Note: the PDK is modified. The flow below ran on IHP SG13G2 with a modified .lib file, in which the cells' delays, pin capacitances and power were randomly rescaled. The results are therefore not those of the original IHP SG13G2. The other PDK files (.lef, .gds, wire RC) are unchanged.

**config.mk**
```make
export PLATFORM = ihp-sg13g2
export DESIGN_NAME = pc_sequencer
export DESIGN_NICKNAME = d
export VERILOG_FILES = /design/src/rtl/pc_seq_pkg.sv /design/src/rtl/pc_sequencer_return_stack.sv /design/src/rtl/pc_sequencer.sv
export SDC_FILE = /design/constraint.sdc
export NUM_CORES = 1
export LEC_CHECK = 0
export BUFFER_PORTS_ARGS = -buffer_cell sg13g2_buf_2
export CORE_MARGIN = 18
export CORE_UTILIZATION = 40
export CTS_CLUSTER_DIAMETER = 80
export DETAILED_ROUTE_END_ITERATION = 10
export LIB_FILES = /design/modified/sg13g2_stdcell_typ_1p20V_25C.lib
export PLACE_DENSITY = 0.61
export SLEW_MARGIN = 20
export SYNTH_ARGS = -nofsm -noshare
export SYNTH_HDL_FRONTEND = slang
export SYNTH_SLANG_ARGS = --single-unit
```
**constraint.sdc**
```tcl
create_clock -name Clock -period 5.31 [get_ports Clock]
set_clock_uncertainty 0.15 [all_clocks]
set_input_delay 0.7965 -clock Clock [delete_from_list [all_inputs] [get_ports Clock]]
set_output_delay 0.7965 -clock Clock [all_outputs]
set_load 0.05 [all_outputs]
```
**src/rtl/pc_seq_pkg.sv**
```systemverilog
// Shared constants for the program-counter sequencer and its return stack.
// Latency: none (declarations only).
// Backpressure: none (declarations only).
package pc_seq_pkg;

    localparam int ADDR_W_DEF = 32;

    // Next-PC mode encodings driven by the control unit on PC_select.
    localparam logic [2:0] JREG     = 3'd0;
    localparam logic [2:0] SEQ      = 3'd1;
    localparam logic [2:0] BR_REL   = 3'd2;
    localparam logic [2:0] J_ABS    = 3'd3;
    localparam logic [2:0] CALL_ABS = 3'd4;
    localparam logic [2:0] CALL_REL = 3'd5;
    localparam logic [2:0] RET      = 3'd6;
    localparam logic [2:0] HOLD     = 3'd7;

endpackage

```
**src/rtl/pc_sequencer_return_stack.sv**
```systemverilog
// Circular LIFO of return addresses; a push while full silently overwrites the oldest entry.
// Latency: push/pop/flush take effect at the next Clock edge; dout is the current top, combinational.
// Backpressure: none; the caller checks full/empty. A pop while empty is ignored.
// Ports: push/pop/flush commands, din pushed value, dout top entry, count/full/empty status.
module return_stack
    import pc_seq_pkg::*;
#(
    parameter int DEPTH = 4,
    parameter int W     = ADDR_W_DEF
) (
    input  logic                     Clock,
    input  logic                     Reset_n,
    input  logic                     push,
    input  logic                     pop,
    input  logic                     flush,
    input  logic [W-1:0]             din,
    output logic [W-1:0]             dout,
    output logic [$clog2(DEPTH):0]   count,
    output logic                     full,
    output logic                     empty
);

    localparam int PW = $clog2(DEPTH);

    logic [W-1:0]  mem [DEPTH];
    logic [PW-1:0] ptr;
    logic [PW-1:0] top_idx;

    // ptr is the next write slot, so the top of stack sits one below it.
    // When full, ptr has wrapped onto the oldest entry, which is exactly
    // the slot a further push should overwrite.
    assign top_idx = ptr - PW'(1);
    assign dout    = mem[top_idx];
    assign full    = (count == (PW+1)'(DEPTH));
    assign empty   = (count == '0);

    always_ff @(posedge Clock or negedge Reset_n) begin
        if (!Reset_n) begin
            ptr   <= '0;
            count <= '0;
        end else if (flush) begin
            ptr   <= '0;
            count <= '0;
        end else if (push) begin
            ptr <= ptr + PW'(1);
            if (!full) begin
                count <= count + (PW+1)'(1);
            end
        end else if (pop && !empty) begin
            ptr   <= top_idx;
            count <= count - (PW+1)'(1);
        end
    end

    // Entry contents need no reset; count governs what is valid.
    always_ff @(posedge Clock) begin
        if (push && !flush) begin
            mem[ptr] <= din;
        end
    end

endmodule

```
**src/rtl/pc_sequencer.sv**
```systemverilog
// Program-counter unit: picks next fetch address (seq/branch/jump/call/return/boot), keeps a RAS.
// Latency: PC and PC_temp are registered; a new value appears one cycle after the enabling edge.
// Backpressure: PC_enable=0 stalls everything except Clear_flags; Boot_load overrides the stall.
// Ports: Clock/Reset_n; PC_enable, PC_select, Branch_taken, BranchOff, RA, Boot_load, JumpTo,
//        Clear_flags in; PC, PC_temp, RAS_count, sticky RAS_overflow/RAS_underflow out.
module pc_sequencer
    import pc_seq_pkg::*;
#(
    parameter int ADDR_W    = ADDR_W_DEF,
    parameter int INC       = 1,
    parameter int RAS_DEPTH = 4,
    parameter int BOOT_W    = 7
) (
    input  logic                         Clock,
    input  logic                         Reset_n,
    input  logic                         PC_enable,
    input  logic [2:0]                   PC_select,
    input  logic                         Branch_taken,
    input  logic [ADDR_W-1:0]            BranchOff,
    input  logic [ADDR_W-1:0]            RA,
    input  logic                         Boot_load,
    input  logic [BOOT_W-1:0]            JumpTo,
    input  logic                         Clear_flags,
    output logic [ADDR_W-1:0]            PC,
    output logic [ADDR_W-1:0]            PC_temp,
    output logic [$clog2(RAS_DEPTH):0]   RAS_count,
    output logic                         RAS_overflow,
    output logic                         RAS_underflow
);

    localparam logic [ADDR_W-1:0] INC_V = ADDR_W'(INC);

    logic              step;        // enabled advance not pre-empted by a boot load
    logic [ADDR_W-1:0] pc_seq;
    logic [ADDR_W-1:0] pc_rel;
    logic [ADDR_W-1:0] pc_next;
    logic              want_push;
    logic              want_pop;
    logic              ras_push;
    logic              ras_pop;
    logic [ADDR_W-1:0] ras_dout;
    logic              ras_full;
    logic              ras_empty;
    logic              ovf_set;
    logic              unf_set;

    assign step   = PC_enable && !Boot_load;
    assign pc_seq = PC + INC_V;
    assign pc_rel = PC + BranchOff;   // modulo 2^ADDR_W, two's-complement offset

    always_comb begin
        pc_next   = PC;
        want_push = 1'b0;
        want_pop  = 1'b0;
        case (PC_select)
            JREG:     pc_next = RA;
            SEQ:      pc_next = pc_seq;
            BR_REL:   pc_next = Branch_taken ? pc_rel : pc_seq;
            J_ABS:    pc_next = BranchOff;
            CALL_ABS: begin
                want_push = 1'b1;
                pc_next   = BranchOff;
            end
            CALL_REL: begin
                want_push = 1'b1;
                pc_next   = pc_rel;
            end
            RET: begin
                // An empty stack leaves PC where it is; only the flag records it.
                want_pop = 1'b1;
                if (!ras_empty) begin
                    pc_next = ras_dout;
                end
            end
            default:  pc_next = PC;   // HOLD
        endcase
    end

    assign ras_push = step && want_push;
    assign ras_pop  = step && want_pop;
    assign ovf_set  = ras_push && ras_full;
    assign unf_set  = ras_pop && ras_empty;

    return_stack #(
        .DEPTH (RAS_DEPTH),
        .W     (ADDR_W)
    ) u_ras (
        .Clock   (Clock),
        .Reset_n (Reset_n),
        .push    (ras_push),
        .pop     (ras_pop),
        .flush   (Boot_load),
        .din     (pc_seq),
        .dout    (ras_dout),
        .count   (RAS_count),
        .full    (ras_full),
        .empty   (ras_empty)
    );

    always_ff @(posedge Clock or negedge Reset_n) begin
        if (!Reset_n) begin
            PC      <= '0;
            PC_temp <= '0;
        end else if (Boot_load) begin
            PC      <= ADDR_W'(JumpTo);
            PC_temp <= PC;
        end else if (PC_enable) begin
            PC      <= pc_next;
            PC_temp <= PC;
        end
    end

    // Sticky flags: a set in the same cycle beats a clear.
    always_ff @(posedge Clock or negedge Reset_n) begin
        if (!Reset_n) begin
            RAS_overflow  <= 1'b0;
            RAS_underflow <= 1'b0;
        end else begin
            if (ovf_set) begin
                RAS_overflow <= 1'b1;
            end else if (Clear_flags) begin
                RAS_overflow <= 1'b0;
            end
            if (unf_set) begin
                RAS_underflow <= 1'b1;
            end else if (Clear_flags) begin
                RAS_underflow <= 1'b0;
            end
        end
    end

endmodule

```
**ihp-sg13g2_excerpts/config.mk**
```make
# From ihp-sg13g2/config.mk (excerpt)
# A value set with ?= is a default, which the design's own settings replace.
export DONT_USE_CELLS += \
sg13g2_lgcp_1 \
sg13g2_sighold \
sg13g2_slgcp_1 \
sg13g2_dfrbp_2
export IO_PLACER_V ?= Metal2
export IO_PLACER_H ?= Metal3
export CORE_MARGIN ?= 17.5
export PLACE_DENSITY ?= 0.65
export MIN_ROUTING_LAYER    ?= Metal2
export MAX_ROUTING_LAYER    ?= Metal5
```
**ihp-sg13g2_excerpts/tech.lef**
```lef
# From ihp-sg13g2/lef/sg13g2_tech.lef (excerpt)
LAYER Metal1
  TYPE ROUTING ;
  DIRECTION HORIZONTAL ;
  PITCH 0.42 ;
  WIDTH 0.16 ;
END Metal1
LAYER Metal2
  TYPE ROUTING ;
  DIRECTION VERTICAL ;
  PITCH 0.48 ;
  WIDTH 0.20 ;
END Metal2
LAYER Metal3
  TYPE ROUTING ;
  DIRECTION HORIZONTAL ;
  PITCH 0.42 ;
  WIDTH 0.20 ;
END Metal3
LAYER Metal4
  TYPE ROUTING ;
  DIRECTION VERTICAL ;
  PITCH 0.48 ;
  WIDTH 0.20 ;
END Metal4
LAYER Metal5
  TYPE ROUTING ;
  DIRECTION HORIZONTAL ;
  PITCH 0.42 ;
  WIDTH 0.20 ;
END Metal5
# From ihp-sg13g2/lef/sg13g2_stdcell.lef (excerpt)
SITE CoreSite
  CLASS CORE ;
  SIZE 0.48 BY 3.78 ;
END CoreSite
```
**ihp-sg13g2_excerpts/setRC.tcl**
```tcl
# From ihp-sg13g2/setRC.tcl (excerpt)
# Resistance in kohm and capacitance in pF, per um of wire. Final timing uses extracted values instead.
set_layer_rc -layer Metal2 -resistance 2.53519E-03 -capacitance 1.69121E-04
set_layer_rc -layer Metal3 -resistance 1.54329E-03 -capacitance 1.82832E-04
set_layer_rc -layer Metal4 -resistance 6.31424E-04 -capacitance 1.66454E-04
set_layer_rc -layer Metal5 -resistance 6.84051E-04 -capacitance 8.57431E-05
set_wire_rc -signal -resistance 2.07259E-03 -capacitance 1.73072E-04
set_wire_rc -clock -resistance 2.48603E-03 -capacitance 1.44812E-04
```
**ihp-sg13g2_excerpts/modified/cells.lib**
```liberty
/* modified .lib (not the original values) */
/* Excerpt of the modified library that the flow read. Cells: for some kinds of gate, the type with
   the most total area after synthesis of run 1. Some cells of the worst setup path after synthesis
   of run 1 are included. Some of that path's arcs have their delay table, with only the index
   points near the path's slews and loads. Where several tables fit an arc's edges, the slowest sets
   its delay; tables that set no delay on this path are left out. The other tables are samples, cut
   to their first index points. Everything else is left out. */
/* /design/modified/sg13g2_stdcell_typ_1p20V_25C.lib (modified) */
library (sg13g2_stdcell_typ_1p20V_25C) {
  delay_model : table_lookup;
  capacitive_load_unit (1,pf);
  leakage_power_unit : "1pW";
  time_unit : "1ns";
  voltage_unit : "1V";
  input_threshold_pct_fall : 50;
  input_threshold_pct_rise : 50;
  nom_voltage : 1.2;
  output_threshold_pct_fall : 50;
  output_threshold_pct_rise : 50;
  slew_lower_threshold_pct_fall : 20;
  slew_lower_threshold_pct_rise : 20;
  slew_upper_threshold_pct_fall : 80;
  slew_upper_threshold_pct_rise : 80;
  power_lut_template (POWER_7x7ds1) {
    variable_1 : input_transition_time;
    variable_2 : total_output_net_capacitance;
  }
  lu_table_template (TIMING_DELAY_7x7ds1) {
    variable_1 : input_net_transition;
    variable_2 : total_output_net_capacitance;
  }
  power_lut_template (passive_POWER_7x1ds1) {
    variable_1 : input_transition_time;
  }
  cell (sg13g2_a21o_1) {
    area : 12.7008;
    pin (X) {
      direction : "output";
      function : "((A1*A2)+B1)";
      max_capacitance : 0.3;
      timing () {
        related_pin : "A2";
        timing_sense : positive_unate;
        timing_type : combinational;
        when : "!B1";
        cell_fall (TIMING_DELAY_7x7ds1) {
          index_1 ("0.0186, 0.0966, 0.174");
          index_2 ("0.001, 0.0234, 0.039");
          values ( \
            "0.131724, 0.216193, 0.263589", \
            "0.172663, 0.257994, 0.305309", \
            "0.201154, 0.288288, 0.335991" \
          );
        }
      }
    }
    pin (A1) {
      direction : "input";
      capacitance : 0.00353285;
    }
    pin (A2) {
      direction : "input";
      capacitance : 0.00364954;
    }
    pin (B1) {
      direction : "input";
      capacitance : 0.00342112;
    }
  }
  cell (sg13g2_a21oi_1) {
    area : 9.072;
    cell_leakage_power : 310.233;
    pin (Y) {
      direction : "output";
      function : "!((A1*A2)+B1)";
      max_capacitance : 0.3;
    }
    pin (A1) {
      direction : "input";
      capacitance : 0.0039181;
    }
    pin (A2) {
      direction : "input";
      capacitance : 0.00396434;
    }
    pin (B1) {
      direction : "input";
      capacitance : 0.00374178;
    }
  }
  cell (sg13g2_and2_1) {
    area : 9.072;
    cell_leakage_power : 378.428;
    pin (X) {
      direction : "output";
      function : "(A*B)";
      max_capacitance : 0.3;
    }
    pin (A) {
      direction : "input";
      capacitance : 0.00249171;
    }
    pin (B) {
      direction : "input";
      capacitance : 0.0024854;
    }
  }
  cell (sg13g2_and4_2) {
    area : 16.3296;
    pin (X) {
      direction : "output";
      function : "(A*B*C*D)";
      max_capacitance : 0.6;
      timing () {
        related_pin : "C";
        timing_sense : positive_unate;
        timing_type : combinational;
        cell_rise (TIMING_DELAY_7x7ds1) {
          index_1 ("0.0186, 0.0966");
          index_2 ("0.001, 0.0468, 0.078");
          values ( \
            "0.251076, 0.402099, 0.475093", \
            "0.295448, 0.447585, 0.520936" \
          );
        }
      }
    }
    pin (A) {
      direction : "input";
      capacitance : 0.0023262;
    }
    pin (B) {
      direction : "input";
      capacitance : 0.00244273;
    }
    pin (C) {
      direction : "input";
      capacitance : 0.00244058;
    }
    pin (D) {
      direction : "input";
      capacitance : 0.00244716;
    }
  }
  cell (sg13g2_buf_1) {
    area : 7.2576;
    cell_leakage_power : 242.697;
    pin (X) {
      direction : "output";
      function : "A";
      max_capacitance : 0.3;
    }
    pin (A) {
      direction : "input";
      capacitance : 0.00328192;
    }
  }
  cell (sg13g2_buf_4) {
    area : 14.5152;
    pin (X) {
      direction : "output";
      function : "A";
      max_capacitance : 1.2;
      timing () {
        related_pin : "A";
        timing_sense : positive_unate;
        timing_type : combinational;
        cell_fall (TIMING_DELAY_7x7ds1) {
          index_1 ("0.0186, 0.0966");
          index_2 ("0.001, 0.0936, 0.156");
          values ( \
            "0.0843002, 0.170972, 0.21878", \
            "0.134791, 0.222824, 0.270844" \
          );
        }
      }
    }
    pin (A) {
      direction : "input";
      capacitance : 0.00536812;
    }
  }
  cell (sg13g2_dfrbpq_1) {
    area : 48.9888;
    cell_leakage_power : 1409.02;
    pin (Q) {
      direction : "output";
      function : "IQ";
      max_capacitance : 0.3;
      timing () {
        related_pin : "CLK";
        timing_sense : non_unate;
        timing_type : rising_edge;
        cell_rise (TIMING_DELAY_7x7ds1) {
          index_1 ("0.0186, 0.0966, 0.174");
          index_2 ("0.0648, 0.108");
          values ( \
            "0.393988, 0.533852", \
            "0.438336, 0.578292", \
            "0.468201, 0.608115" \
          );
        }
      }
    }
    pin (CLK) {
      direction : "input";
      capacitance : 0.00310204;
      internal_power () {
        rise_power (passive_POWER_7x1ds1) {
          index_1 ("0.0186, 0.0966");
          values ( \
            "0.0156865, 0.0151379" \
          );
        }
      }
    }
    pin (D) {
      direction : "input";
      capacitance : 0.00158997;
    }
    pin (RESET_B) {
      direction : "input";
      capacitance : 0.00569706;
    }
    ff (IQ,IQN) {
      clear : "RESET_B'";
      clocked_on : "CLK";
      next_state : "D";
    }
  }
  cell (sg13g2_inv_1) {
    area : 5.4432;
    cell_leakage_power : 105.845;
    pin (Y) {
      direction : "output";
      function : "!(A)";
      max_capacitance : 0.3;
      timing () {
        related_pin : "A";
        timing_sense : negative_unate;
        timing_type : combinational;
        cell_rise (TIMING_DELAY_7x7ds1) {
          index_1 ("0.0186, 0.0966");
          index_2 ("0.001, 0.0234, 0.039");
          values ( \
            "0.01748, 0.0721624, 0.108916", \
            "0.0338584, 0.108272, 0.146491" \
          );
        }
      }
    }
    pin (A) {
      direction : "input";
      capacitance : 0.00298215;
    }
  }
  cell (sg13g2_mux4_1) {
    area : 38.1024;
    cell_leakage_power : 850.904;
    pin (X) {
      direction : "output";
      function : "(A0*(!S0*!S1))+(A1*(S0*!S1))+(A2*(!S0*S1))+(A3*(S0*S1))";
      max_capacitance : 0.3;
      timing () {
        related_pin : "A0";
        timing_sense : positive_unate;
        timing_type : combinational;
        cell_rise (TIMING_DELAY_7x7ds1) {
          index_1 ("0.0186, 0.0966");
          index_2 ("0.001, 0.0234, 0.039");
          values ( \
            "0.188365, 0.29753, 0.359135", \
            "0.233511, 0.34286, 0.404488" \
          );
        }
      }
    }
    pin (A0) {
      direction : "input";
      capacitance : 0.00342235;
    }
    pin (A1) {
      direction : "input";
      capacitance : 0.00339448;
    }
    pin (A2) {
      direction : "input";
      capacitance : 0.00342069;
    }
    pin (A3) {
      direction : "input";
      capacitance : 0.00349666;
    }
    pin (S0) {
      direction : "input";
      capacitance : 0.010146;
    }
    pin (S1) {
      direction : "input";
      capacitance : 0.0061722;
    }
  }
  cell (sg13g2_nand2_1) {
    area : 7.2576;
    cell_leakage_power : 210.426;
    pin (Y) {
      direction : "output";
      function : "!(A*B)";
      max_capacitance : 0.3;
      internal_power () {
        related_pin : "B";
        rise_power (POWER_7x7ds1) {
          index_1 ("0.0186, 0.0966");
          index_2 ("0.001, 0.0234, 0.039");
          values ( \
            "0.00178388, 0.0019188, 0.00189623", \
            "0.00164437, 0.00179431, 0.00179907" \
          );
        }
      }
    }
    pin (A) {
      direction : "input";
      capacitance : 0.00323224;
    }
    pin (B) {
      direction : "input";
      capacitance : 0.00333549;
    }
  }
  cell (sg13g2_nand4_1) {
    area : 10.8864;
    pin (Y) {
      direction : "output";
      function : "!(A*B*C*D)";
      max_capacitance : 0.3;
      timing () {
        related_pin : "D";
        timing_sense : negative_unate;
        timing_type : combinational;
        cell_fall (TIMING_DELAY_7x7ds1) {
          index_1 ("0.174, 0.3294");
          index_2 ("0.001, 0.0234, 0.039");
          values ( \
            "0.175835, 0.435676, 0.607269", \
            "0.211961, 0.492081, 0.667988" \
          );
        }
      }
    }
    pin (A) {
      direction : "input";
      capacitance : 0.00321555;
    }
    pin (B) {
      direction : "input";
      capacitance : 0.00337158;
    }
    pin (C) {
      direction : "input";
      capacitance : 0.00339256;
    }
    pin (D) {
      direction : "input";
      capacitance : 0.00335926;
    }
  }
  cell (sg13g2_nor2_1) {
    area : 7.2576;
    cell_leakage_power : 162.53;
    pin (Y) {
      direction : "output";
      function : "!(A+B)";
      max_capacitance : 0.3;
    }
    pin (A) {
      direction : "input";
      capacitance : 0.0044698;
    }
    pin (B) {
      direction : "input";
      capacitance : 0.00429102;
    }
  }
  cell (sg13g2_nor2_2) {
    area : 10.8864;
    pin (Y) {
      direction : "output";
      function : "!(A+B)";
      max_capacitance : 0.3;
      timing () {
        related_pin : "B";
        timing_sense : negative_unate;
        timing_type : combinational;
        cell_rise (TIMING_DELAY_7x7ds1) {
          index_1 ("0.174, 0.3294, 0.6408");
          index_2 ("0.0234, 0.039");
          values ( \
            "0.232723, 0.305892", \
            "0.295196, 0.384029", \
            "0.383789, 0.499571" \
          );
        }
      }
    }
    pin (A) {
      direction : "input";
      capacitance : 0.00853088;
    }
    pin (B) {
      direction : "input";
      capacitance : 0.00823835;
    }
  }
  cell (sg13g2_o21ai_1) {
    area : 9.072;
    cell_leakage_power : 233.018;
    pin (Y) {
      direction : "output";
      function : "!((A1+A2)*B1)";
      max_capacitance : 0.3;
      timing () {
        related_pin : "B1";
        timing_sense : negative_unate;
        timing_type : combinational;
        when : "(!A1 * A2)";
        cell_fall (TIMING_DELAY_7x7ds1) {
          index_1 ("0.0966, 0.174, 0.3294");
          index_2 ("0.001, 0.0234");
          values ( \
            "0.0605561, 0.194588", \
            "0.0735807, 0.234416", \
            "0.0902446, 0.295833" \
          );
        }
      }
      internal_power () {
        related_pin : "B1";
        rise_power (POWER_7x7ds1) {
          index_1 ("0.0186, 0.0966");
          index_2 ("0.001, 0.0234, 0.039");
          values ( \
            "0.0024166, 0.00314943, 0.00313855", \
            "0.00219775, 0.00281263, 0.00286824" \
          );
        }
      }
    }
    pin (A1) {
      direction : "input";
      capacitance : 0.00407958;
    }
    pin (A2) {
      direction : "input";
      capacitance : 0.00404213;
    }
    pin (B1) {
      direction : "input";
      capacitance : 0.00388365;
    }
  }
  cell (sg13g2_or2_1) {
    area : 9.072;
    cell_leakage_power : 319.408;
    pin (X) {
      direction : "output";
      function : "(A+B)";
      max_capacitance : 0.3;
    }
    pin (A) {
      direction : "input";
      capacitance : 0.00244406;
    }
    pin (B) {
      direction : "input";
      capacitance : 0.00227415;
    }
  }
  cell (sg13g2_or4_1) {
    area : 14.5152;
    pin (X) {
      direction : "output";
      function : "(A+B+C+D)";
      max_capacitance : 0.3;
      timing () {
        related_pin : "D";
        timing_sense : positive_unate;
        timing_type : combinational;
        cell_fall (TIMING_DELAY_7x7ds1) {
          index_1 ("0.174, 0.3294");
          index_2 ("0.001, 0.0234");
          values ( \
            "0.190548, 0.278023", \
            "0.228767, 0.317814" \
          );
        }
      }
    }
    pin (A) {
      direction : "input";
      capacitance : 0.00256197;
    }
    pin (B) {
      direction : "input";
      capacitance : 0.00247218;
    }
    pin (C) {
      direction : "input";
      capacitance : 0.00243975;
    }
    pin (D) {
      direction : "input";
      capacitance : 0.00235847;
    }
  }
  cell (sg13g2_tiehi) {
    area : 7.2576;
    cell_leakage_power : 137.617;
    pin (L_HI) {
      direction : "output";
      function : "1";
    }
  }
  cell (sg13g2_xnor2_1) {
    area : 14.5152;
    cell_leakage_power : 457.702;
    pin (Y) {
      direction : "output";
      function : "!(A^B)";
      max_capacitance : 0.3;
      timing () {
        related_pin : "A";
        timing_sense : non_unate;
        timing_type : combinational;
        cell_rise (TIMING_DELAY_7x7ds1) {
          index_1 ("0.0186, 0.0966, 0.174");
          index_2 ("0.001, 0.0234, 0.039");
          values ( \
            "0.0522203, 0.178958, 0.265293", \
            "0.0786603, 0.20984, 0.296524", \
            "0.0950853, 0.236512, 0.323945" \
          );
        }
      }
    }
    pin (A) {
      direction : "input";
      capacitance : 0.0069148;
    }
    pin (B) {
      direction : "input";
      capacitance : 0.00625862;
    }
  }
}
```
# results with the modified .lib
======== Word level (Yosys, flattened, before mapping) ========
Memory sizes are Yosys's and may differ from the RTL's.
Cells that the tools add are included.
storage, ports and cells
  memories ................................ 1
  bits in writable memories ............... 128
  output and inout port bits .............. 69
  register bits after elaboration ......... 71
  input bits .............................. 80
operators by class
  multiplexer cells ....................... 21
  add/sub/neg operators ................... 6
  reductions and logical operators ........ 20
  eq/ne operators ......................... 9
memory list
  name       words  width  rd ports  clocked after Yosys merged registers in  wr ports  RTL line                         text
  u_ras.mem  4      32     1         0                                        1         pc_sequencer_return_stack.sv:25  logic [W-1:0] mem [DEPTH];
operator list
  operator                 count
  $mux W32                 6
  $pmux W32 S6             1
  $add A32 B1 Y32 const B  1
  $add A32 B32 Y32         1
  $eq A3 B3 Y1 const B     4
  $mux W3                  4
  $logic_and A1 B1 Y1      7
  $mux W1                  7
  $reduce_bool A7 Y1       1
  $eq A3 B2 Y1 const B     2
  $logic_not A3 Y1         2
  $mux W2                  3
  $ne A3 B3 Y1 const B     2
  $reduce_bool A2 Y1       3
  $reduce_or A2 Y1         2
  $add A3 B1 Y3 const B    1
  $eq A3 B1 Y1 const B     1
  $reduce_and A3 Y1        1
  $reduce_bool A3 Y1       1
  $sub A3 B1 Y3 const B    1
  $add A2 B1 Y2 const B    1
  $logic_not A1 Y1         2
  $reduce_and A2 Y1        1
  $sub A2 B1 Y2 const B    1

======== Longest topological paths before layout ========
Gate-level depths: netlist of run 1.
  depth after elaboration ................. 7
  gate-level depth with buffers ........... 17
  gate-level depth less buffers ........... 12

======== Hierarchy ========
A second synthesis of run 1 with hierarchy kept.
unflattened totals
  cell total of the unflattened synthesis .. 1157
  area, all modules ....................... 21868.7 µm²
modules (own cells, without submodules)
  module        area an instance (µm²)  times used  cells each
  return_stack  10940.8                 1           353
  pc_sequencer  10927.9                 1           804

======== Worst setup path before layout of run 1 ========
Ideal clock, no wire load.
  path type ............................... reg-to-reg
  start point ............................. register PC[4]
  end point ............................... register PC[30]
  period minus slack after synthesis ...... 4309 ps
  slack ................................... 1001 ps
  cell stages (with the launch flop) ...... 18
  arrival ................................. 4005 ps
  setup time .............................. 153 ps
  cells stage by stage .................... dfrbpq_1 -> buf_16 -> nand3_1 -> nor4_2 -> and3_1 -> buf_4 -> and3_1 -> buf_4 -> and4_2 -> buf_8 -> nand3_1 -> nor2_2 -> nand4_1 -> or4_1 -> buf_4 -> a21o_1 -> a22oi_1 -> o21ai_1
on the way
  cells in the longest elaborated chain, start to end .. 5
RTL lines
  item                                                 RTL line                                text
  start, declared                                      pc_sequencer.sv:24                      output logic [ADDR_W-1:0] PC,
  start signal, assigned                               pc_sequencer.sv:105                     PC <= ADDR_W'(JumpTo);
  start signal, assigned                               pc_sequencer.sv:108                     PC <= pc_next;
  $add A32 B1 Y32 or $add A32 B32 Y32 (tied branches)  pc_sequencer.sv:48, pc_sequencer.sv:49
  $mux W32                                             pc_sequencer.sv:58                      BR_REL: pc_next = Branch_taken ? pc_rel : pc_seq;
  $pmux W32 S6 *                                       pc_sequencer.sv:55                      case (PC_select)
  $mux W32 *                                           pc_sequencer.sv:107                     end else if (PC_enable) begin
  $mux W32 *                                           pc_sequencer.sv:104                     end else if (Boot_load) begin
Mark *: on every way between the ends. The rest lies on a longest branch, timed or not. The select of a mux whose other input is x is not followed.
A chain may end at the register's enable or synchronous reset.

======== Final worst setup path of run 1 ========
  start point ............................. register PC[2]
  end point ............................... register PC[26]
The elaborated chain is that of the path after synthesis.

======== Cells and area after synthesis of run 1, for the excerpt's cell types ========
instances and area
  cell                           count  area (µm²)
  dfrbpq_1                       199    9748.8
  o21ai_1                        194    1760.0
  nand2_1                        188    1364.4
  mux4_1                         32     1219.3
  a21oi_1                        120    1088.6
  xnor2_1                        62     899.9
  buf_1                          101    733.0
  nor2_1                         91     660.4
  inv_1                          55     299.4
  buf_4                          19     275.8
  a21o_1                         16     203.2
  and2_1                         15     136.1
  or2_1                          9      81.6
  nand4_1                        7      76.2
  and4_2                         2      32.7
  or4_1                          2      29.0
  nor2_2                         1      10.9
  tiehi                          1      7.3
  types not in the excerpt (17)  258    3324.9
  total                          1372   21951.5

======== Worst setup path after synthesis of run 1, arc by arc ========
Ideal clock, no wire load.
launch
  path type ............................... reg-to-reg
  clock arrival at the launching flip-flop .. 0.0000 ns
arc by arc
  cell      timing arc  transitions   input slew (ns)  fanout  load capacitance (pF)  cell delay (ns)
  dfrbpq_1  CLK -> Q    rise -> rise  0.0000           2       0.0751                 0.4169
  buf_16    A -> X      rise -> rise  0.3633           8       0.0374                 0.2253
  nand3_1   C -> Y      rise -> fall  0.0527           3       0.0174                 0.2357
  nor4_2    B -> Y      fall -> rise  0.2314           3       0.0123                 0.3275
  and3_1    C -> X      rise -> rise  0.2614           1       0.0056                 0.2859
  buf_4     A -> X      rise -> rise  0.0699           5       0.0205                 0.1544
  and3_1    C -> X      rise -> rise  0.0534           1       0.0056                 0.2011
  buf_4     A -> X      rise -> rise  0.0758           6       0.0215                 0.1598
  and4_2    C -> X      rise -> rise  0.0549           1       0.0126                 0.3102
  buf_8     A -> X      rise -> rise  0.0964           5       0.0209                 0.1370
  nand3_1   C -> Y      rise -> fall  0.0372           2       0.0142                 0.2004
  nor2_2    B -> Y      fall -> rise  0.1988           9       0.0358                 0.3028
  nand4_1   D -> Y      rise -> fall  0.2688           4       0.0150                 0.3686
  or4_1     D -> X      fall -> fall  0.2914           1       0.0051                 0.2358
  buf_4     A -> X      fall -> fall  0.0535           3       0.0138                 0.1190
  a21o_1    A2 -> X     fall -> fall  0.0362           1       0.0038                 0.1515
  a22oi_1   B1 -> Y     fall -> rise  0.0394           1       0.0040                 0.1088
  o21ai_1   B1 -> Y     rise -> fall  0.1000           1       0.0016                 0.0648
end of the path
  arrival ................................. 4.0054 ns
  data required time ...................... 5.0068 ns
  slack ................................... 1.0014 ns

# results with the modified .lib
==> impl_results.md, run 1 <==
- VDD IR max: 4.053 mV
- Max-Cap Viols: 0
- Clock power share: 35.5%
- GRT overflow: 0
- Arrival @ worst endpoint: 4.91 ns
- Seq/Total Area, Yosys: 44.41%
- Sum Neg Setup Slack: 0 ns
- DRC viols: 0
- Logic pwr share: 11.0%
- Routability cong.: 0.4723
- Yosys top cell area share: 44.41%
- Initial Util: 40.73%
- Vias in the first global route: 11070
- Die height: 270.3 um
- Period minus WS final: 4.593 ns
- Max Slew Vio Count: 0
- Sw Share: 17.48%
- Flop2flop setup slack: 0.72 ns
- Clk sinks: 199
- Crit. End Element: flop
- Overall die area: 73040 um2
- Initial antenna violation count: 0
- Hold Buf Count CTS: 0
- GR peak layer: Metal2
- Postcts setup bufs: 0
- Compound-Gate Fraction of Synth Area: 18.91%
- Sequential fraction of design power: 53.5%
- Top post-synthesis cells by area: dfrbpq_1 (44%), o21ai_1 (8.0%), nand2_1 (6.2%)
- Clk buf depth: 3
- WHS Path Cells: 2
- Grt Metal3 use: 15.56%
- Crit-path max FO: 7
- H-tree depth: 5
- Largest family of logic cells by synthesized area: compound AO/OA/AOI/OAI gates
- NetSw: 1.032 mW
- Core ar.: 53900 um2
- Part of the cycle the worst path needs: 86.49%
- Pin count of the biggest net entering global routing: 17
- Hold Path Origin: RAS_underflow
- Post-cts sizing count: 0
- P_leak: 4489 nW
- WS Path Type: flop to flop
- CTS clk-pin slew, worst paths: 0.04 ns
- Tapcells: 0
- PortBufs: 148
- Mapped Area: 21950 um2
- Pwr dens: 230.2 nW/um2
- Worst-skew pair later-pin latency: 0.64 ns
- Pint: 4.867 mW
- Diodes inserted: 0
- Dpl ws: 0.6280 ns
- DR WL/cell: 30.88 um
- Post-Syn Area per Cell: 16.00 um2
- GRT Overall Usage: 9.450%
- Hold endpoint: RAS_underflow
- Synthesized instance count: 1372
- RSZ-0062 raised after global routing: false
- Reg2reg path depth: 13
- Mux contribution to synthesized area: 7.786%
- Final hold vios: 0
- Clk root buf: buf_8
- Io pins: 149
- Achievable Freq: 0.2177 GHz
- Avg Vias per Cell: 6.469
- GR Metal4 Demand/Resource: 0.2769%
- Hold Crit Class: flop to flop
- Synth area leader: dfrbpq_1
- Power, Total: 5.903 mW
- CTS tree: built
- First-pass GRT wire length: 79570 um
- Critical Path Start Type: flop
- Main synth FF type: dfrbpq_1
- YS warnings: 1
- Pre-antenna DRT Iters: 5
- #FFs+latches synth: 199
- Post-layout worst setup margin: 0.7174 ns
- Max-fanout violation count: 1
- Share of layout cells above drive strength 1: 11.92%
- Core Util, Final: 47.58%
- Chip Width: 270.3 um
- CTS Buf Count: 49
- Simple-gate share of the synthesized area: 15.99%
- Xor/xnor share of the synthesized area: 5.819%
- Failing checks: fanout limit
- GR Util Metal2: 22.69%
- Status: finished with violations
- Final wirelength: 53360 um
- Slew HR: 65.34%
- Critical Path RT: 5.63 ns
- Area growth syn-to-layout: 16.84%
- DR vias: 11180
- Worst reg2reg endpoint: PC[26]
- Final Net Count: 1803
- # rows: 61
- Worst slew pin tran: 0.8690 ns
- Final setup violation count: 0
- DP HPWL: 42180 um
- Final ANT Viol Nets: 0
- 1st-iter DRT viols: 695
- Yosys cell types: 35
- Reg-to-Reg Start: PC[2]
[worst max-delay path, stage by stage, from the launching register on]
cell and delay (ns):
dfrbpq_1 0.33, nand3_1 0.37, nor4_2 0.46, and3_1 0.45
and3_1 0.41, and4_2 0.47, nand3_1 0.29, nor2_2 0.27
buf_1 0.28, nand3_1 0.19, xor2_1 0.34, nor2_1 0.14
o21ai_1 0.14, nand4_1 0.14
[sequential cells by signal, indices dropped and copies added (netlist names)]
register,count
u_ras.mem,128
PC,32
PC_temp,32
u_ras.count,3
u_ras.ptr,2
RAS_overflow,1
RAS_underflow,1
[logic make-up (layout without fill, tap and decap cells)]
group,count (synthesis),in the layout
xor gates and xnor gates,88,88
buffers and inverters,184,413
muxes,59,59
AOI/OAI and AO/OA,412,412
and+or+nand+nor,429,429
DFF,199,199
other,1,128
[cells in the mapped netlist, types with 6 or more instances]
master / instances
buf_8: 6
o21ai_1: 194
mux4_1: 32
a21o_1: 16
nand4_1: 7
a22oi_1: 25
nor4_1: 8
or2_1: 9
nand2_1: 188
buf_1: 101
and2_1: 15
nand3b_1: 6
xor2_1: 26
nand3_1: 23
xnor2_1: 62
nor3_1: 52
buf_4: 19
mux2_1: 27
nand2b_1: 10
dfrbpq_1: 199
a221oi_1: 57
inv_1: 55
nor2_1: 91
a21oi_1: 120
[power groups by stage]
stage               registers (mW)  logic, mW  clock network (mW)
finish                        3.16      0.650                2.10
global route                  3.16      0.701                2.18
CTS                           3.16      0.647                2.11
detailed placement            3.19      0.644                   0
global placement              3.19      0.640                   0
floorplan                     3.25      0.393                   0
[cells in the final DEF (no fill, tap or decap), types with 7 or more instances in the layout]
cell type    n
nand3_1     23
a21oi_1    120
a221oi_1    57
buf_2      152
a22oi_1     25
and2_1      15
nand4_1      7
nor4_1       8
nor2_1      91
dfrbpq_1   199
tiehi      128
or2_1        9
o21ai_1    194
inv_1       55
mux2_1      27
xor2_1      26
nor3_1      52
buf_1      156
nand2b_1    10
mux4_1      32
buf_8       33
xnor2_1     62
buf_16      16
a21o_1      16
nand2_1    188
[metrics by stage]
stage / hold WS (ns) / instances / instance area [um2]
5_1_grt: 0.1642 / 1728 / 25650
2_1_floorplan: 0.1824 / 1499 / 22870
3_3_place_gp: 0.1795 / 1672 / 24090
4_1_cts: 0.1704 / 1728 / 25650
3_5_place_dp: 0.1860 / 1672 / 24090
6_report: 0.2045 / 1728 / 25650
[how the worst max path moves through the flow]
stage,start,end,depth (start not counted)
after floorplan,PC[4],PC[30],17
after global placement,BranchOff[1],PC[28],13
after detailed placement,BranchOff[1],PC[28],13
after CTS,PC[2],PC[26],13
after global routing,PC[2],PC[26],13
final,PC[2],PC[26],13
[final cells by class]
cell class / instances / area (um2)
tie: 128 / 929.0
clock buffer: 56 / 1555
timing repair buffer: 301 / 2460
inverter: 56 / 306.6
sequential: 199 / 9749
multi-input combinational: 988 / 10650
fill: 3193 / 28250
[per-layer routing]
| layer | vias up | wire, um |
|---|---|---|
| Metal1 | 5601 | - |
| Metal2 | 5181 | 26110 |
| Metal3 | 392 | 24270 |
| Metal4 | 4 | 2935 |
| Metal5 | - | 48 |
(Power assumes the default switching activity.)
==> inputs of run 2 (changes only) <==
--- a/config.mk
+++ b/config.mk
@@ -5,13 +5,14 @@
 export SDC_FILE = /design/constraint.sdc
 export NUM_CORES = 1
 export LEC_CHECK = 0
-export BUFFER_PORTS_ARGS = -buffer_cell sg13g2_buf_2
+export BUFFER_PORTS_ARGS = -buffer_cell sg13g2_buf_1
 export CORE_MARGIN = 18
 export CORE_UTILIZATION = 40
 export CTS_CLUSTER_DIAMETER = 80
 export DETAILED_ROUTE_END_ITERATION = 10
 export LIB_FILES = /design/modified/sg13g2_stdcell_typ_1p20V_25C.lib
 export PLACE_DENSITY = 0.61
+export SKIP_CTS_REPAIR_TIMING = 1
 export SLEW_MARGIN = 20
 export SYNTH_ARGS = -nofsm -noshare
 export SYNTH_HDL_FRONTEND = slang
# results with the modified .lib
==> run 2 against run 1 <==
The flow still finishes with violations (fanout limit). Sequential power about the same. First-iteration DRC count is 9.4% higher. Hold slack worse by 0.0056 ns. Largest cell class unchanged. Highest routed layer unchanged.
==> impl_results.md, run 2 (synthesized netlist as in run 1, its figures left out) <==
- CTS clk-pin slew, worst paths: 0.05 ns
- Sw Share: 17.50%
- Clk root buf: buf_8
- Avg Vias per Cell: 6.520
- Die height: 270.3 um
- Largest regs: u_ras.mem x128, PC x32, PC_temp x32
- CP Cell Sequence: nand3_1, nor4_2, and3_1, and3_1, and4_2, nand3_1, nor2_2, buf_1, nand3_1, xor2_1, nor2_1, o21ai_1, nand4_1
- Max FFs per register: 128
- Final hold vios: 0
- Crit-path max FO: 8
- Worst slew pin tran: 1.075 ns
- Power, Total: 5.874 mW
- Final wirelength: 53360 um
- Final ANT Viol Nets: 0
- Routability cong.: 0.5142
- Sum Neg Setup Slack: 0 ns
- Pwr dens: 231.0 nW/um2
- Hold Path Origin: RAS_underflow
- Vias in the first global route: 11120
- First-pass GRT wire length: 79830 um
- Arrival @ worst endpoint: 4.93 ns
- Final non-filler cell total: 1734
- CTS Buf Count: 49
- Slowest stage delay, CP: 0.46 ns
- H-tree depth: 5
- Worst-skew pair later-pin latency: 0.64 ns
- Clock power share: 35.7%
- GRT Overall Usage: 9.455%
- Placed cell count: 1678
- Reg-to-Reg Start: PC[5]
- RSZ-0062 raised after global routing: false
- 1st-iter DRT viols: 760
- P_leak: 4492 nW
- Area growth syn-to-layout: 15.86%
- Dpl ws: 0.5418 ns
- Initial antenna violation count: 0
- Crit-path slowest cell: and3_1
- Buf/Inv on CP: 1
- DP HPWL: 42460 um
- Reg with most FFs: u_ras.mem
- Core ar.: 53900 um2
- Critical Path RT: 5.64 ns
- PortBufs: 148
- Clk sinks: 199
- Logic pwr share: 10.6%
- Worst Setup SP: PC[5]
- Critical Path Start Type: flop
- Max-fanout violation count: 1
- NetSw: 1.028 mW
- Achievable Freq: 0.2174 GHz
- Chip Width: 270.3 um
- Sequential fraction of design power: 53.7%
- CTS tree: built
- Most common cell after layout, fill and taps aside: buf_1
- Pre-antenna DRT Iters: 5
- VDD IR max: 6.859 mV
- DR WL/cell: 30.78 um
- WS Path Type: flop to flop
- Share of layout cells above drive strength 1: 3.691%
- Commonest non-fill, non-tap cells in the layout: buf_1 (304), dfrbpq_1 (199), o21ai_1 (194)
- Status: finished with violations
- Initial Util: 40.73%
- Top Family by Delay on Critical Path: simple AND/OR/NAND/NOR gates
- Diodes inserted: 0
- Part of the cycle the worst path needs: 86.64%
- Hold slack: 0.1989 ns
- Hold Crit Class: flop to flop
- Period minus WS final: 4.600 ns
- Post-layout worst setup margin: 0.7096 ns
- Final Net Count: 1809
- Overall die area: 73040 um2
- DRC viols: 0
- Pin count of the biggest net entering global routing: 17
- Slew HR: 57.11%
- # rows: 61
- GRT overflow: 0
- Clk buf depth: 3
- Max Slew Vio Count: 0
- CP dominant cell by count: nand3_1
- Failing checks: fanout limit
- Pint: 4.842 mW
- Tapcells: 0
- Io pins: 149
- Final setup violation count: 0
- Max-Cap Viols: 0
- DR vias: 11310
- Crit. End Element: flop
## run 2: cell types whose count changed in the layout (fill, tap and decap cells not counted)
cell	before	now
buf_1	156	304
buf_2	152	10
## run 2: worst min-delay path: stages, from the launching register on
cell and delay (ns):
dfrbpq_1 0.21, inv_1 0.03, o21ai_1 0.06
## run 2: routing by layer
layer	global-route usage, %	part of all wire (%)	wire length, um
Metal2	22.56	48	25830
Metal3	15.68	46	24500
Metal4	0.2769	5.6	2998
Metal5	0	0.066	35
## run 2: cell type report
type / instances / area (um2)
tie: 128 / 929.0
sequential: 199 / 9749
multi-input combinational: 988 / 10650
fill: 3217 / 28470
timing repair buffer: 307 / 2246
inverter: 56 / 306.6
clock buffer: 56 / 1555
## run 2: power by group through the flow
stage          clock (mW)  sequential (mW)  combinational, mW
3_5_place_dp            0             3.19              0.619
6_report             2.10             3.15              0.624
2_1_floorplan           0             3.25              0.393
5_1_grt              2.17             3.16              0.676
4_1_cts              2.11             3.15              0.622
3_3_place_gp            0             3.19              0.614
## run 2: stage by stage
stage	cell area (um2)	utilization (%)
final	25430	47.19
after global placement	23880	44.30
after floorplan	22870	-
after global routing	25430	47.19
after detailed placement	23880	44.30
after CTS	25430	47.19
## run 2: final timing paths
path | cells after the start | to | slack (ns)
setup / recovery | 13 | PC[26] | 0.71
hold / removal | 2 | RAS_underflow | 0.20
max in group asynchronous | 5 | PC_temp[17] | 3.21
setup reg to reg | 13 | PC[26] | 0.71
min in group asynchronous | 1 | PC_temp[3] | 0.36
hold reg to reg | 2 | RAS_underflow | 0.20
==> inputs of run 3 (changes only) <==
--- a/config.mk
+++ b/config.mk
@@ -5,13 +5,14 @@
 export SDC_FILE = /design/constraint.sdc
 export NUM_CORES = 1
 export LEC_CHECK = 0
-export BUFFER_PORTS_ARGS = -buffer_cell sg13g2_buf_1
 export CORE_MARGIN = 18
 export CORE_UTILIZATION = 40
+export CTS_BUF_LIST = sg13g2_buf_8 sg13g2_buf_16
 export CTS_CLUSTER_DIAMETER = 80
 export DETAILED_ROUTE_END_ITERATION = 10
+export DONT_BUFFER_PORTS = 1
 export LIB_FILES = /design/modified/sg13g2_stdcell_typ_1p20V_25C.lib
-export PLACE_DENSITY = 0.61
+export PLACE_DENSITY = 0.58
 export SKIP_CTS_REPAIR_TIMING = 1
 export SLEW_MARGIN = 20
 export SYNTH_ARGS = -nofsm -noshare
# results with the modified .lib
==> run 3 against run 2 <==
Largest cell class unchanged. Critical path depth decreased by 1. Maximum frequency decreased by 3.1%. The flow still finishes with violations (fanout limit). Highest routed layer unchanged. Combinational power decreased by 28%.
==> impl_results.md, run 3 (synthesized netlist as in run 1, its figures left out) <==
- Clk buf depth: 3
- Die height: 270.3 um
- Area growth syn-to-layout: 9.257%
- Achievable Freq: 0.2105 GHz
- Reg2reg path depth: 12
- H-tree depth: 5
- Final Net Count: 1613
- Pre-antenna DRT Iters: 4
- Avg Vias per Cell: 6.791
- Commonest non-fill, non-tap cells in the layout: dfrbpq_1 (199), o21ai_1 (194), nand2_1 (188)
- Part of the cycle the worst path needs: 89.45%
- Hold endpoint: u_ras.count[0]
- VDD IR max: 11.22 mV
- Chip Width: 270.3 um
- RSZ-0062 raised after global routing: false
- GRT Overall Usage: 9.127%
- PortBufs: 0
- Crit-path max FO: 6
- Largest regs: u_ras.mem x128, PC x32, PC_temp x32
- Wire length on Metal3: 23290 um
- DRT Metal2 WL: 26360 um
- Worst-skew pair later-pin latency: 0.63 ns
- Power, Total: 5.745 mW
- Critical Path Start Type: flop
- DR WL/cell: 33.74 um
- Failing checks: fanout limit
- Final setup violation count: 0
- Core ar.: 53900 um2
- Reg-to-Reg Start: PC[0]
- Pwr dens: 239.5 nW/um2
- FILL cells: 3240
- Pint: 4.777 mW
- Max Slew Vio Count: 0
- Initial antenna violation count: 0
- Hold Path Origin: Boot_load
- First-pass GRT wire length: 76440 um
- Clk root buf: buf_8
- Slew HR: 68.02%
- Pin count of the biggest net entering global routing: 72
- Worst slew pin tran: 0.8018 ns
- Io pins: 149
- Reg area: 9749 um2
- Period minus WS final: 4.750 ns
- 1st-iter DRT viols: 662
- WS Path Type: flop to flop
- Hold slack: 0.09120 ns
- Final hold vios: 0
- Vias in the first global route: 10210
- Crit. End Element: flop
- NetSw: 0.9636 mW
- CTS Buf Count: 49
- Diodes inserted: 0
- Max-Cap Viols: 0
- CTS clk-pin slew, worst paths: 0.04 ns
- Worst reg2reg endpoint: PC[28]
- Sequential fraction of design power: 56.2%
- Logic pwr share: 7.8%
- WHS Path Cells: 1
- Tapcells: 0
- Status: finished with violations
- Max-fanout violation count: 1
- Sum Neg Setup Slack: 0 ns
- Final wirelength: 51890 um
- Flop2flop setup slack: 0.56 ns
- Max FFs per register: 128
- DR vias: 10450
- # rows: 61
- Final ANT Viol Nets: 0
- Share of layout cells above drive strength 1: 3.641%
- Sw Share: 16.77%
- Area of the multi-input gates: 10650 um2
- Design area: 23980 um2
- P_leak: 4695 nW
- Routability cong.: 0.4832
- CTS tree: built
- Overall die area: 73040 um2
- Reg with most FFs: u_ras.mem
- DRC viols: 0
- Arrival @ worst endpoint: 5.06 ns
- Metal4 wire len: 2188 um
- Critical Path RT: 5.62 ns
- Clock power share: 36.0%
- Area after DPL: 22440 um2
- Hold Crit Class: primary input to flop
- Initial Util: 40.73%
- GRT overflow: 0
- Most common cell after layout, fill and taps aside: dfrbpq_1
- Clk sinks: 199
- DP HPWL: 39800 um
==> run 3: routing by layer <==
layer | up-vias | GRT usage [%] | share of wire [%]
Metal5 | - | 0 | 0.13
Metal4 | 5 | 0.1532 | 4.2
Metal3 | 305 | 14.89 | 45
Metal2 | 4923 | 22.21 | 51
Metal1 | 5212 | - | -
==> run 3: worst max-delay path by stage <==
stage	to	from	depth (start not counted)
5_1_grt	PC[28]	PC[0]	12
3_5_place_dp	PC[26]	PC[0]	13
4_1_cts	PC[28]	PC[0]	12
6_report	PC[28]	PC[0]	12
2_1_floorplan	PC[30]	PC[4]	17
3_3_place_gp	PC[26]	PC[0]	13
==> run 3: worst max-delay path, cell delays in order (launching register included) <==
cell and delay [ns]:
dfrbpq_1 0.45, nand3_1 0.43, nor4_2 0.41, and3_1 0.47, and3_1 0.43, and4_2 0.45, nand3_1 0.31, nor2_2 0.30
nand3_1 0.25, xnor2_1 0.33, o21ai_1 0.19, a221oi_1 0.26, a22oi_1 0.15
==> run 3: metrics by stage <==
step | cells | util (%) | setup WS [ns]
after floorplan | 1499 | - | 1.001
after global placement | 1482 | 41.64 | 0.7770
after detailed placement | 1482 | 41.64 | 0.6900
after CTS | 1538 | 44.50 | 0.6738
after global routing | 1538 | 44.50 | 0.3119
final | 1538 | 44.50 | 0.5602
==> run 3: power groups by stage <==
stage	Sequential, mW	Clock (mW)	Combinational, mW
after floorplan	3.25	0	0.393
after global placement	3.26	0	0.442
after detailed placement	3.27	0	0.446
after CTS	3.23	2.09	0.447
after global routing	3.23	2.16	0.493
final	3.23	2.07	0.450
==> run 3: area by class of cell <==
cell class	instances	share of cell area [%]
flip-flops and latches	199	40.65
clock inverters	7	0.1589
inverters	56	1.278
tie cells	128	3.873
multi-input cells	988	44.40
clock buffers	49	6.271
repair buffers	111	3.374
